**config.mk**
```make
export PLATFORM = ihp-sg13g2
export DESIGN_NAME = pipe_adder
export DESIGN_NICKNAME = d
export VERILOG_FILES = /design/src/rtl/pipe_adder.sv
export SDC_FILE = /design/constraint.sdc
export NUM_CORES = 1
export LEC_CHECK = 0
export BUFFER_PORTS_ARGS = -buffer_cell sg13g2_buf_1
export CAP_MARGIN = 15
export CORE_MARGIN = 20
export CORE_UTILIZATION = 58
export CTS_CLUSTER_DIAMETER = 150
export CTS_CLUSTER_SIZE = 4
export DETAILED_ROUTE_END_ITERATION = 12
export MAX_ROUTING_LAYER = Metal4
export PLACE_DENSITY = 0.91
export SETUP_SLACK_MARGIN = 0.15
export SYNTH_ARGS = -nofsm -noshare
export SYNTH_HDL_FRONTEND = slang
export SYNTH_SLANG_ARGS = --single-unit
```
**constraint.sdc**
```tcl
create_clock -name clk -period 1.87 [get_ports clk]
set_clock_uncertainty 0.2 [all_clocks]
set_input_delay 0.0935 -clock clk [delete_from_list [all_inputs] [get_ports clk]]
set_output_delay 0.0935 -clock clk [all_outputs]
set_load 0.01 [all_outputs]
```
**src/rtl/pipe_adder.sv**
```systemverilog
// Pipelined add/subtract unit: the WIDTH-bit carry chain is cut into STAGES
// registered segments, with a valid/ready handshake on both sides.
module pipe_adder #(
    parameter int WIDTH  = 8,
    parameter int STAGES = 2
) (
    input  logic             clk,
    input  logic             rst,
    input  logic             in_valid,
    output logic             in_ready,
    input  logic [WIDTH-1:0] a,
    input  logic [WIDTH-1:0] b,
    input  logic             cin,
    input  logic             sub,
    output logic             out_valid,
    input  logic             out_ready,
    output logic [WIDTH-1:0] sum,
    output logic             carry,
    output logic             overflow
);
    localparam int SEG  = WIDTH / STAGES;
    localparam int LAST = STAGES - 1;

    if (WIDTH < 2 || STAGES < 1 || (WIDTH % STAGES) != 0) begin : g_param_check
        $error("pipe_adder: WIDTH must be >= 2 and an exact multiple of STAGES >= 1");
    end

    // Each stage carries the full operands and the partially built sum; stage k
    // fills in sum segment k and passes its segment carry to stage k+1.
    logic [STAGES-1:0]            v_q, v_d;
    logic [STAGES-1:0]            c_q, c_d;
    logic [STAGES-1:0][WIDTH-1:0] a_q, a_d;
    logic [STAGES-1:0][WIDTH-1:0] b_q, b_d;
    logic [STAGES-1:0][WIDTH-1:0] s_q, s_d;
    logic                         ov_q, ov_d;
    logic                         advance;

    assign advance = !v_q[LAST] || out_ready;

    always_comb begin
        logic [WIDTH-1:0] a_src;
        logic [WIDTH-1:0] b_src;
        logic [WIDTH-1:0] s_src;
        logic             c_src;
        logic             v_src;
        logic [SEG:0]     seg;
        v_d = '0;
        c_d = '0;
        a_d = '0;
        b_d = '0;
        s_d = '0;
        for (int unsigned k = 0; k < STAGES; k++) begin
            if (k == 0) begin
                a_src = a;
                b_src = sub ? ~b : b;
                s_src = '0;
                c_src = sub ? 1'b1 : cin;
                v_src = in_valid;
            end else begin
                a_src = a_q[k-1];
                b_src = b_q[k-1];
                s_src = s_q[k-1];
                c_src = c_q[k-1];
                v_src = v_q[k-1];
            end
            seg = {1'b0, a_src[k*SEG +: SEG]} + {1'b0, b_src[k*SEG +: SEG]}
                + {{SEG{1'b0}}, c_src};
            a_d[k]              = a_src;
            b_d[k]              = b_src;
            s_d[k]              = s_src;
            s_d[k][k*SEG +: SEG] = seg[SEG-1:0];
            c_d[k]              = seg[SEG];
            v_d[k]              = v_src;
        end
        ov_d = (a_d[LAST][WIDTH-1] == b_d[LAST][WIDTH-1])
            && (s_d[LAST][WIDTH-1] != a_d[LAST][WIDTH-1]);
    end

    always_ff @(posedge clk or posedge rst) begin
        if (rst) begin
            v_q  <= '0;
            c_q  <= '0;
            a_q  <= '0;
            b_q  <= '0;
            s_q  <= '0;
            ov_q <= 1'b0;
        end else if (advance) begin
            v_q  <= v_d;
            c_q  <= c_d;
            a_q  <= a_d;
            b_q  <= b_d;
            s_q  <= s_d;
            ov_q <= ov_d;
        end
    end

    assign in_ready  = advance;
    assign out_valid = v_q[LAST];
    assign sum       = s_q[LAST];
    assign carry     = c_q[LAST];
    assign overflow  = ov_q;

endmodule
```
==> results of run 1 <==
synth_stat cells:
library cell  instances  share of area
a21o_1                2          0.011
a21oi_1               6          0.023
a21oi_2               1         0.0060
a221oi_1              3          0.018
a22oi_1               3          0.014
and2_1                1         0.0038
and3_1                1         0.0053
buf_1                 3         0.0090
buf_2                 1         0.0038
buf_8                 1         0.0098
dfrbpq_1             25           0.51
inv_1                 6          0.014
mux2_1               10          0.075
nand2_1              13          0.039
nand2b_1              1         0.0038
nand3_1               1         0.0038
nor2_1                9          0.027
nor2b_1               3          0.011
nor3_1                2         0.0075
nor3_2                1         0.0068
o21ai_1              17          0.064
or2_1                 1         0.0038
xnor2_1              16          0.096
xor2_1                6          0.036
cell families (layout without fill, tap and decap cells):
| group | after synthesis | count (layout) | share of synthesized area |
|---|---|---|---|
| flops | 25 | 25 | 0.5087 |
| mux | 10 | 10 | 0.07536 |
| compound gates | 32 | 32 | 0.1348 |
| xor+xnor | 22 | 22 | 0.1326 |
| simple gates | 33 | 33 | 0.1123 |
| buf+inv | 11 | 75 | 0.03617 |
worst min-delay path, stage by stage:
cell and delay, ns:
buf_1 0.09, a21oi_1 0.11, o21ai_1 0.06
worst paths after layout:
| check | startpoint | endpoint | slack (ns) | cells past startpoint |
|---|---|---|---|---|
| setup / recovery | a[1] | s_d[11]$_DFFE_PP0P_ | 0.47 | 9 |
| hold / removal | a[2] | c_q[0]$_DFFE_PP0P_ | -0.03 | 3 |
| setup reg to reg | b_d[12]$_DFFE_PP0P_ | overflow$_DFFE_PP0P_ | 0.50 | 6 |
| hold reg to reg | sum[5]$_DFFE_PP0P_ | sum[5]$_DFFE_PP0P_ | 0.09 | 2 |
| max in group asynchronous | rst | v_q[0]$_DFFE_PP0P_ | 0.87 | 4 |
| min in group asynchronous | rst | c_q[0]$_DFFE_PP0P_ | 0.30 | 3 |
power by group through the flow:
stage / Combinational, mW / Sequential [mW] / Clock [mW]
after floorplan: 0.175 / 0.957 / 0
after global placement: 0.276 / 0.945 / 0
after detailed placement: 0.293 / 0.953 / 0
after CTS: 0.320 / 0.939 / 0.173
after global routing: 0.349 / 0.947 / 0.192
final: 0.316 / 0.937 / 0.172
flip-flops by register name, indices dropped and copies added (netlist names):
name      cells
sum           8
a_d           4
b_d           4
s_d           4
c_q           2
v_q           2
overflow      1
cell type report:
| cell class | count | area [um^2] |
|---|---|---|
| multi-input cells | 97 | 1096 |
| clock buffers | 5 | 45.36 |
| fillers | 164 | 856.4 |
| flip-flops and latches | 25 | 1225 |
| repair buffers | 61 | 589.7 |
| clock inverters | 3 | 16.33 |
| inverters | 6 | 32.66 |
through the flow:
step           cells  instance area, um^2
4_1_cts          195                 2988
6_report         197                 3005
3_3_place_gp     171                 2665
5_1_grt          197                 3005
3_5_place_dp     171                 2665
2_1_floorplan    133                 2408
timing repair:
| action | CTS | global route |
|---|---|---|
| setup buffers | 0 | 2 |
| endpoints found under the hold margin | 13 | 1 |
| hold buffers | 16 | 1 |
| gates resized for setup | 0 | 1 |
| endpoints found under the setup margin | 0 | 1 |
metal layers:
metal,track usage,routed length [um],part of all wire
Metal2,0.1852,2656,0.57
Metal3,0.08339,1824,0.39
Metal5,-,0,0
Metal4,0.0004527,189,0.040
==> results.json, run 1 <==
{
  "switchingPower_mw": 0.3229,
  "drt_first_pass_iters": 4,
  "p_per_area_mw_per_mm2": 474.3,
  "syn_area_mm2": 0.002408,
  "synthToLayoutAreaGrowth_pct": 24.79,
  "vias": 1169,
  "syn_nets": 155,
  "final_layout_size_suffix_gt1_frac": 0.04061,
  "hp-class": "in -> reg",
  "drv_fanout": 0,
  "avgSynthCellArea_um2": 18.10,
  "comb_power_share": 0.222,
  "violations": "hold timing",
  "max_stage_delay_ns": 0.35,
  "fin_util": 0.7782,
  "crit_chain": "dlygate4sd3_1 -> buf_1 -> inv_1 -> a22oi_1 -> buf_1 -> a221oi_1 -> nor3_2 -> xnor2_1 -> a21oi_1",
  "start_kind": "primary input",
  "insertion_delay_ns": 0.21,
  "numCtsBuffers": 5,
  "boundaryPins": 34,
  "slowest_stage": "dlygate4sd3_1",
  "synth_seq_area_share": 0.5087,
  "die_w_um": 104.4,
  "grt_pass1_wl_um": 7401,
  "setup_ws_ns": 0.4746,
  "drt-total-wl_um": 4670,
  "initial_core_util": 0.6236,
  "drc_errors": 0,
  "wl_per_cell_um": 23.71,
  "cp-end-kind": "register",
  "ant_nets": 0,
  "dp_slack_ns": 0.5211,
  "final_common_cell": "buf_1",
  "slew_headroom": 0.9070,
  "drv_slew": 0,
  "yosys_warnings": 1,
  "design.core.area_mm2": 0.003861,
  "viasPerCell": 5.934,
  "cpMostUsedCell": "buf_1",
  "clkPwrFrac": 0.120,
  "power.internal_mw": 1.102,
  "power_frac_seq": 0.658,
  "finalCritPeriodShare": 0.7462,
  "cts_sinks": 25,
  "rows": 16,
  "timing.hold.ws_ns": -0.02743,
  "drtIter0Drc": 96,
  "ir_drop_mv": 2.950,
  "tns_ns": 0,
  "path_buf_inv": 4,
  "hpwl_um": 3717,
  "grt_pass1_vias": 1145,
  "p_leak_nw": 74.92,
  "power_mw": 1.425,
  "gr-total-overflow": 0,
  "synth_cell_type_count": 24,
  "die_area_mm2": 0.01091,
  "taps": 0,
  "path_max_fanout": 3,
  "hold_viol_final": 1,
  "htree_levels": 2,
  "clk_path_buf_depth": 2,
  "final_cell_mix": "buf_1, dfrbpq_1, o21ai_1",
  "tightest_slew_ns": 0.2333,
  "track_usage": 0.08901,
  "cp.required_ns": 1.76,
  "p_sw_frac": 0.2266,
  "io_buffers": 33,
  "drv_cap": 0,
  "syn_inst": 133,
  "grt_max_degree": 9,
  "root_buffer": "buf_2",
  "worstPathArrival_ns": 1.29,
  "gp_congestion": 0.6791,
  "status": "finished, violations left",
  "antenna_cells": 0,
  "die_y_um": 104.4,
  "setup_viol": 0,
  "path_clk_slew_ns": 0.07,
  "cts_tree": "built",
  "grt_antenna_before_repair": 0,
  "fmax_mhz": 716.6,
  "final_nets": 218,
  "ys_ff_latch": 25,
  "crit_family": "buffers and inverters",
  "path_class": "in -> reg",
  "period_minus_slack_ns": 1.395,
  "rsz0062_at_grt": "no"
}
(Power assumes the default switching activity.)
==> inputs of run 2 (changes only) <==
--- a/config.mk
+++ b/config.mk
@@ -5,15 +5,16 @@
 export SDC_FILE = /design/constraint.sdc
 export NUM_CORES = 1
 export LEC_CHECK = 0
+export ABC_AREA = 1
 export BUFFER_PORTS_ARGS = -buffer_cell sg13g2_buf_1
 export CAP_MARGIN = 15
 export CORE_MARGIN = 20
-export CORE_UTILIZATION = 58
+export CORE_UTILIZATION = 48
 export CTS_CLUSTER_DIAMETER = 150
 export CTS_CLUSTER_SIZE = 4
 export DETAILED_ROUTE_END_ITERATION = 12
 export MAX_ROUTING_LAYER = Metal4
-export PLACE_DENSITY = 0.91
+export PLACE_DENSITY = 0.81
 export SETUP_SLACK_MARGIN = 0.15
 export SYNTH_ARGS = -nofsm -noshare
 export SYNTH_HDL_FRONTEND = slang
==> constraint.sdc (replaced) <==
create_clock -name clk -period 1.2 [get_ports clk]
set_clock_uncertainty 0.2 [all_clocks]
set_input_delay 0.06 -clock clk [delete_from_list [all_inputs] [get_ports clk]]
set_output_delay 0.06 -clock clk [all_outputs]
set_load 0.01 [all_outputs]
==> run 2 against run 1 <==
  * The run ends with hold timing, setup timing unresolved
  * First-iteration DRC count down 3.1%
  * Area after synthesis down 1.4%
  * Global-route usage down 1.6 points
  * Critical endpoint is now sum[7]$_DFFE_PP0P_
  * Largest power group unchanged
  * Highest routed layer unchanged
==> results.json, run 2 <==
{
  "status": "finished, violations left",
  "violations": "hold timing, setup timing",
  "gp_congestion": 0.6614,
  "ys_ff_latch": 25,
  "io_buffers": 33,
  "wl_metal2_um": 2721,
  "clk_path_buf_depth": 2,
  "largest_reg_flops": 8,
  "htree_levels": 2,
  "design.core.area_mm2": 0.004503,
  "die_area_mm2": 0.01217,
  "grt_max_degree": 9,
  "avgSynthCellArea_um2": 16.95,
  "wl_metal4_um": 216,
  "tightest_slew_ns": 0.2256,
  "setup_viol": 5,
  "yosys_warnings": 1,
  "boundaryPins": 34,
  "path_clk_slew_ns": 0.05,
  "holdBufCountCts": 14,
  "r2r_end": "sum[7]$_DFFE_PP0P_",
  "gr-total-overflow": 0,
  "reg2reg_from": "b_d[12]$_DFFE_PP0P_",
  "fin_util": 0.6982,
  "initial_core_util": 0.5270,
  "final_layout_size_suffix_gt1_frac": 0.1364,
  "drv_slew": 0,
  "synthToLayoutAreaGrowth_pct": 32.49,
  "taps": 0,
  "rsz0062_at_grt": "yes",
  "insertion_delay_ns": 0.19,
  "power_mw": 2.354,
  "n_fill_cell": 212,
  "hpwl_um": 3301,
  "track_usage": 0.07302,
  "ir_drop_mv": 11.18,
  "grt_pass1_vias": 1137,
  "crit_chain": "xor2_1 -> nand2_1 -> o21ai_1 -> nand2_1 -> o21ai_1 -> nand2_2 -> nand2_2 -> nand2b_1 -> nand3_1 -> nand2_1",
  "synthTopCellsByArea": "dfrbpq_1, nand2_1, xnor2_1",
  "drt-total-wl_um": 4736,
  "final_common_cell": "buf_1",
  "drtIter0Drc": 93,
  "syn_inst": 140,
  "path_max_fanout": 3,
  "syn_nets": 162,
  "root_buffer": "buf_4",
  "grt_pass1_wl_um": 7084,
  "timing.hold.ws_ns": -0.03917,
  "start_kind": "register",
  "ant_nets": 0,
  "whs_path_depth": 5,
  "slowest_stage": "dfrbpq_2",
  "rows": 17,
  "setup_ws_ns": -0.1209,
  "wl_per_cell_um": 21.53,
  "path_buf_inv": 0,
  "p_leak_nw": 108.2,
  "slew_headroom": 0.9100,
  "final_area_mm2": 0.003144,
  "synth_seq_area_share": 0.5161,
  "yosys.area.top_type": "dfrbpq_1",
  "numCtsBuffers": 5,
  "die_w_um": 110.3,
  "multi_input_area_mm2": 0.001011,
  "die_y_um": 110.3,
  "finalCritPeriodShare": 1.101,
  "antenna_cells": 0,
  "cpMostUsedCell": "nand2_1",
  "final_nets": 241,
  "cp-end-kind": "register",
  "drt_first_pass_iters": 4,
  "reg2reg_depth": 10,
  "yosysMostFrequentCell": "nand2_1",
  "syn_area_mm2": 0.002373,
  "viasPerCell": 5.141,
  "hp-class": "in -> reg",
  "worstPathArrival_ns": 1.20,
  "synth_commonest_cells": "nand2_1, dfrbpq_1",
  "crit_family": "simple AND/OR/NAND/NOR gates",
  "max_stage_delay_ns": 0.20,
  "p_per_area_mw_per_mm2": 748.6,
  "drc_errors": 0,
  "drv_cap": 0,
  "period_minus_slack_ns": 1.321,
  "path_class": "reg -> reg",
  "grt_antenna_before_repair": 0,
  "reg2reg_slack_ns": -0.12,
  "vias": 1131,
  "cts_sinks": 25,
  "cp.required_ns": 1.08,
  "drv_fanout": 0,
  "yosys_most_used_dff": "dfrbpq_1",
  "regArea_mm2": 0.001228,
  "hold_start": "out_ready",
  "min_to": "v_q[1]$_DFFE_PP0P_",
  "fmax_mhz": 757.0,
  "place_area_mm2": 0.002629,
  "cts_tree": "built",
  "wl_metal3_um": 1797,
  "hold_viol_final": 4,
  "synth_cell_type_count": 21,
  "final_cell_mix": "buf_1, nand2_1, dfrbpq_1",
  "yosysTopAreaCellShare": 0.5161,
  "tns_ns": -0.4279
}
[run 2: final cells by class]
type / instances / area share
inverters: 11 / 0.02077
multi-input cells: 99 / 0.3214
clock inverters: 3 / 0.005193
flip-flops and latches: 25 / 0.3907
clock buffers: 5 / 0.02308
repair buffers: 77 / 0.2389
[run 2: what timing repair did]
item | CTS | global route
pin swaps | 4 | 8
endpoints found under the setup margin | 15 | 15
gates resized for setup | 6 | 13
setup buffers | 10 | 6
cloned | 0 | 0
hold endpoints to repair | 15 | 5
[run 2: metal layers]
metal   vias to the layer above  track usage  part of all wire
Metal5                        -            -                 0
Metal4                        0            0             0.046
Metal3                       35      0.07267              0.38
Metal2                      475       0.1465              0.57
Metal1                      621            -                 -
[run 2: metrics by stage]
step | std cells | setup WS (ns)
after floorplan | 140 | 0.04199
after global routing | 220 | -0.2350
after CTS | 214 | -0.005108
after global placement | 182 | 0.01779
final | 220 | -0.1209
after detailed placement | 182 | -0.07844
[run 2: worst max-delay path by stage]
stage                              startpoint  cells after the start                  end
after floorplan           b_d[12]$_DFFE_PP0P_                     10   sum[7]$_DFFE_PP0P_
after global placement                    sub                      8  s_d[11]$_DFFE_PP0P_
after detailed placement  a_d[12]$_DFFE_PP0P_                     10   sum[7]$_DFFE_PP0P_
after CTS                 a_d[12]$_DFFE_PP0P_                     10   sum[7]$_DFFE_PP0P_
after global routing      b_d[12]$_DFFE_PP0P_                     10   sum[7]$_DFFE_PP0P_
final                     b_d[12]$_DFFE_PP0P_                     10   sum[7]$_DFFE_PP0P_
[run 2: worst min-delay path: stages]
cell and delay, ns:
buf_1 0.06, nor2b_2 0.06, inv_4 0.04, buf_1 0.07, nand2_1 0.04
[run 2: cell families after synthesis]
kind of cell / after synthesis / synth area share
and+or+nand+nor: 58 / 0.2003
DFF: 25 / 0.5161
AOI/OAI and AO/OA: 18 / 0.07110
xor gates and xnor gates: 18 / 0.1101
buffers and inverters: 16 / 0.06422
muxes: 5 / 0.03823
[run 2: power by group]
part | switching, mW | internal, mW
clock | 0.177 | 0.161
combinational | 0.289 | 0.279
sequential | 0.0724 | 1.37
==> inputs of run 3 (changes only) <==
--- a/config.mk
+++ b/config.mk
@@ -9,12 +9,12 @@
 export BUFFER_PORTS_ARGS = -buffer_cell sg13g2_buf_1
 export CAP_MARGIN = 15
 export CORE_MARGIN = 20
-export CORE_UTILIZATION = 48
+export CORE_UTILIZATION = 53
 export CTS_CLUSTER_DIAMETER = 150
 export CTS_CLUSTER_SIZE = 4
 export DETAILED_ROUTE_END_ITERATION = 12
 export MAX_ROUTING_LAYER = Metal4
-export PLACE_DENSITY = 0.81
+export PLACE_DENSITY = 0.85
 export SETUP_SLACK_MARGIN = 0.15
 export SYNTH_ARGS = -nofsm -noshare
 export SYNTH_HDL_FRONTEND = slang
==> constraint.sdc (replaced) <==
create_clock -name clk -period 1.5 [get_ports clk]
set_clock_uncertainty 0.2 [all_clocks]
set_input_delay 0.075 -clock clk [delete_from_list [all_inputs] [get_ports clk]]
set_output_delay 0.075 -clock clk [all_outputs]
set_load 0.01 [all_outputs]
==> run 3 against run 2 <==
  * Register-to-register slack improved by 0.33 ns
  * Setup slack gained 0.33 ns
  * The run now ends clean
  * Combinational power fell by 30%
==> results.json, run 3 (synthesized netlist as in run 2, its figures left out) <==
{
  "track_usage": 0.07884,
  "grt_pass1_vias": 1046,
  "final_common_cell": "buf_1",
  "finalCritPeriodShare": 0.8629,
  "setup_viol": 0,
  "htree_levels": 2,
  "path_max_fanout": 8,
  "path_clk_slew_ns": 0.07,
  "power.internal_mw": 1.351,
  "hp-class": "in -> reg",
  "cts_sinks": 25,
  "io_buffers": 33,
  "period_minus_slack_ns": 1.294,
  "fmax_mhz": 772.6,
  "tightest_slew_ns": 0.2351,
  "comb_power_share": 0.227,
  "clkPwrFrac": 0.121,
  "numCtsBuffers": 5,
  "p_per_area_mw_per_mm2": 596.9,
  "rows": 16,
  "hpwl_um": 3330,
  "viasPerCell": 5.415,
  "die_w_um": 106.9,
  "die_y_um": 106.9,
  "switchingPower_mw": 0.4099,
  "largest_reg_flops": 8,
  "hold_viol_final": 0,
  "cp.required_ns": 1.40,
  "p_sw_frac": 0.2328,
  "p_leak_nw": 85.96,
  "gr-total-overflow": 0,
  "tns_ns": 0,
  "cts_tree": "built",
  "start_kind": "primary input",
  "grt_antenna_before_repair": 0,
  "drv_cap": 0,
  "ir_drop_mv": 4.929,
  "boundaryPins": 34,
  "cp-end-kind": "register",
  "final_cell_mix": "buf_1, nand2_1, dfrbpq_1",
  "status": "completed",
  "root_buffer": "buf_2",
  "path_class": "in -> reg",
  "drt-total-wl_um": 4465,
  "drv_slew": 0,
  "antenna_cells": 0,
  "worstPathArrival_ns": 1.20,
  "power_mw": 1.761,
  "vias": 1110,
  "design.core.area_mm2": 0.004035,
  "taps": 0,
  "clk_path_buf_depth": 2,
  "final_layout_size_suffix_gt1_frac": 0.09268,
  "slew_headroom": 0.9063,
  "ant_nets": 0,
  "n_fill_cell": 188,
  "drtIter0Drc": 74,
  "final_nets": 226,
  "drt_first_pass_iters": 4,
  "grt_pass1_wl_um": 6768,
  "gp_congestion": 0.6752,
  "drc_errors": 0,
  "drv_fanout": 0,
  "power_frac_seq": 0.652,
  "wl_per_cell_um": 21.78,
  "timing.hold.ws_ns": 0.01520,
  "rsz0062_at_grt": "yes",
  "grt_max_degree": 9,
  "insertion_delay_ns": 0.21,
  "initial_core_util": 0.5881,
  "die_area_mm2": 0.01143,
  "synthToLayoutAreaGrowth_pct": 24.31
}
[run 3: path summary, 6_finish.rpt]
| check | start | endpoint | slack [ns] | cells past startpoint |
|---|---|---|---|---|
| setup / recovery | out_ready | sum[3]$_DFFE_PP0P_ | 0.21 | 6 |
| hold / removal | a[0] | s_d[9]$_DFFE_PP0P_ | 0.02 | 6 |
| setup reg to reg | b_d[12]$_DFFE_PP0P_ | overflow$_DFFE_PP0P_ | 0.21 | 9 |
| hold reg to reg | sum[2]$_DFFE_PP0P_ | sum[2]$_DFFE_PP0P_ | 0.10 | 2 |
| max in group asynchronous | rst | sum[3]$_DFFE_PP0P_ | 0.44 | 4 |
| min in group asynchronous | rst | b_d[14]$_DFFE_PP0P_ | 0.35 | 3 |
[run 3: timing repair]
action | 4_1_cts | 5_1_grt
hold buffers | 16 | 0
hold endpoints to repair | 17 | 0
endpoints found under the setup margin | 0 | 3
setup buffers | 0 | 2
gates resized for setup | 0 | 4
[run 3: worst max-delay path, cell delays in order]
cell and delay (ns):
dlygate4sd3_1 0.36, buf_1 0.08, nor2b_1 0.14, buf_1 0.20
buf_1 0.16, mux2_1 0.18
[run 3: area by class of cell]
type,instances,area [um^2],area share
clock buffers,5,45.36,0.01538
flip-flops and latches,25,1228,0.4164
multi-input cells,99,1003,0.3401
inverters,11,61.69,0.02091
repair buffers,62,595.1,0.2017
clock inverters,3,16.33,0.005535
[run 3: per-layer routing]
layer	track usage	routed length (um)	vias to the layer above	part of all wire
Metal1	-	-	593	-
Metal2	0.1696	2724	485	0.61
Metal3	0.06854	1609	32	0.36
Metal4	0.001735	131	0	0.029
Metal5	-	0	-	0
[run 3: power groups by stage]
stage,Clock (mW),Sequential [mW],Combinational [mW]
finish,0.213,1.15,0.400
global route,0.245,1.16,0.443
CTS,0.217,1.15,0.389
detailed placement,0,1.17,0.360
global placement,0,1.16,0.344
floorplan,0,1.17,0.227
[run 3: through the flow]
stage | setup slack [ns] | utilization | cell area [um^2] | std cells
detailed placement | 0.1795 | 0.6448 | 2602 | 179
floorplan | 0.3363 | - | 2373 | 140
global placement | 0.2241 | 0.6448 | 2602 | 179
CTS | 0.1694 | 0.7248 | 2925 | 203
global route | 0.1117 | 0.7311 | 2950 | 205
finish | 0.2057 | 0.7311 | 2950 | 205
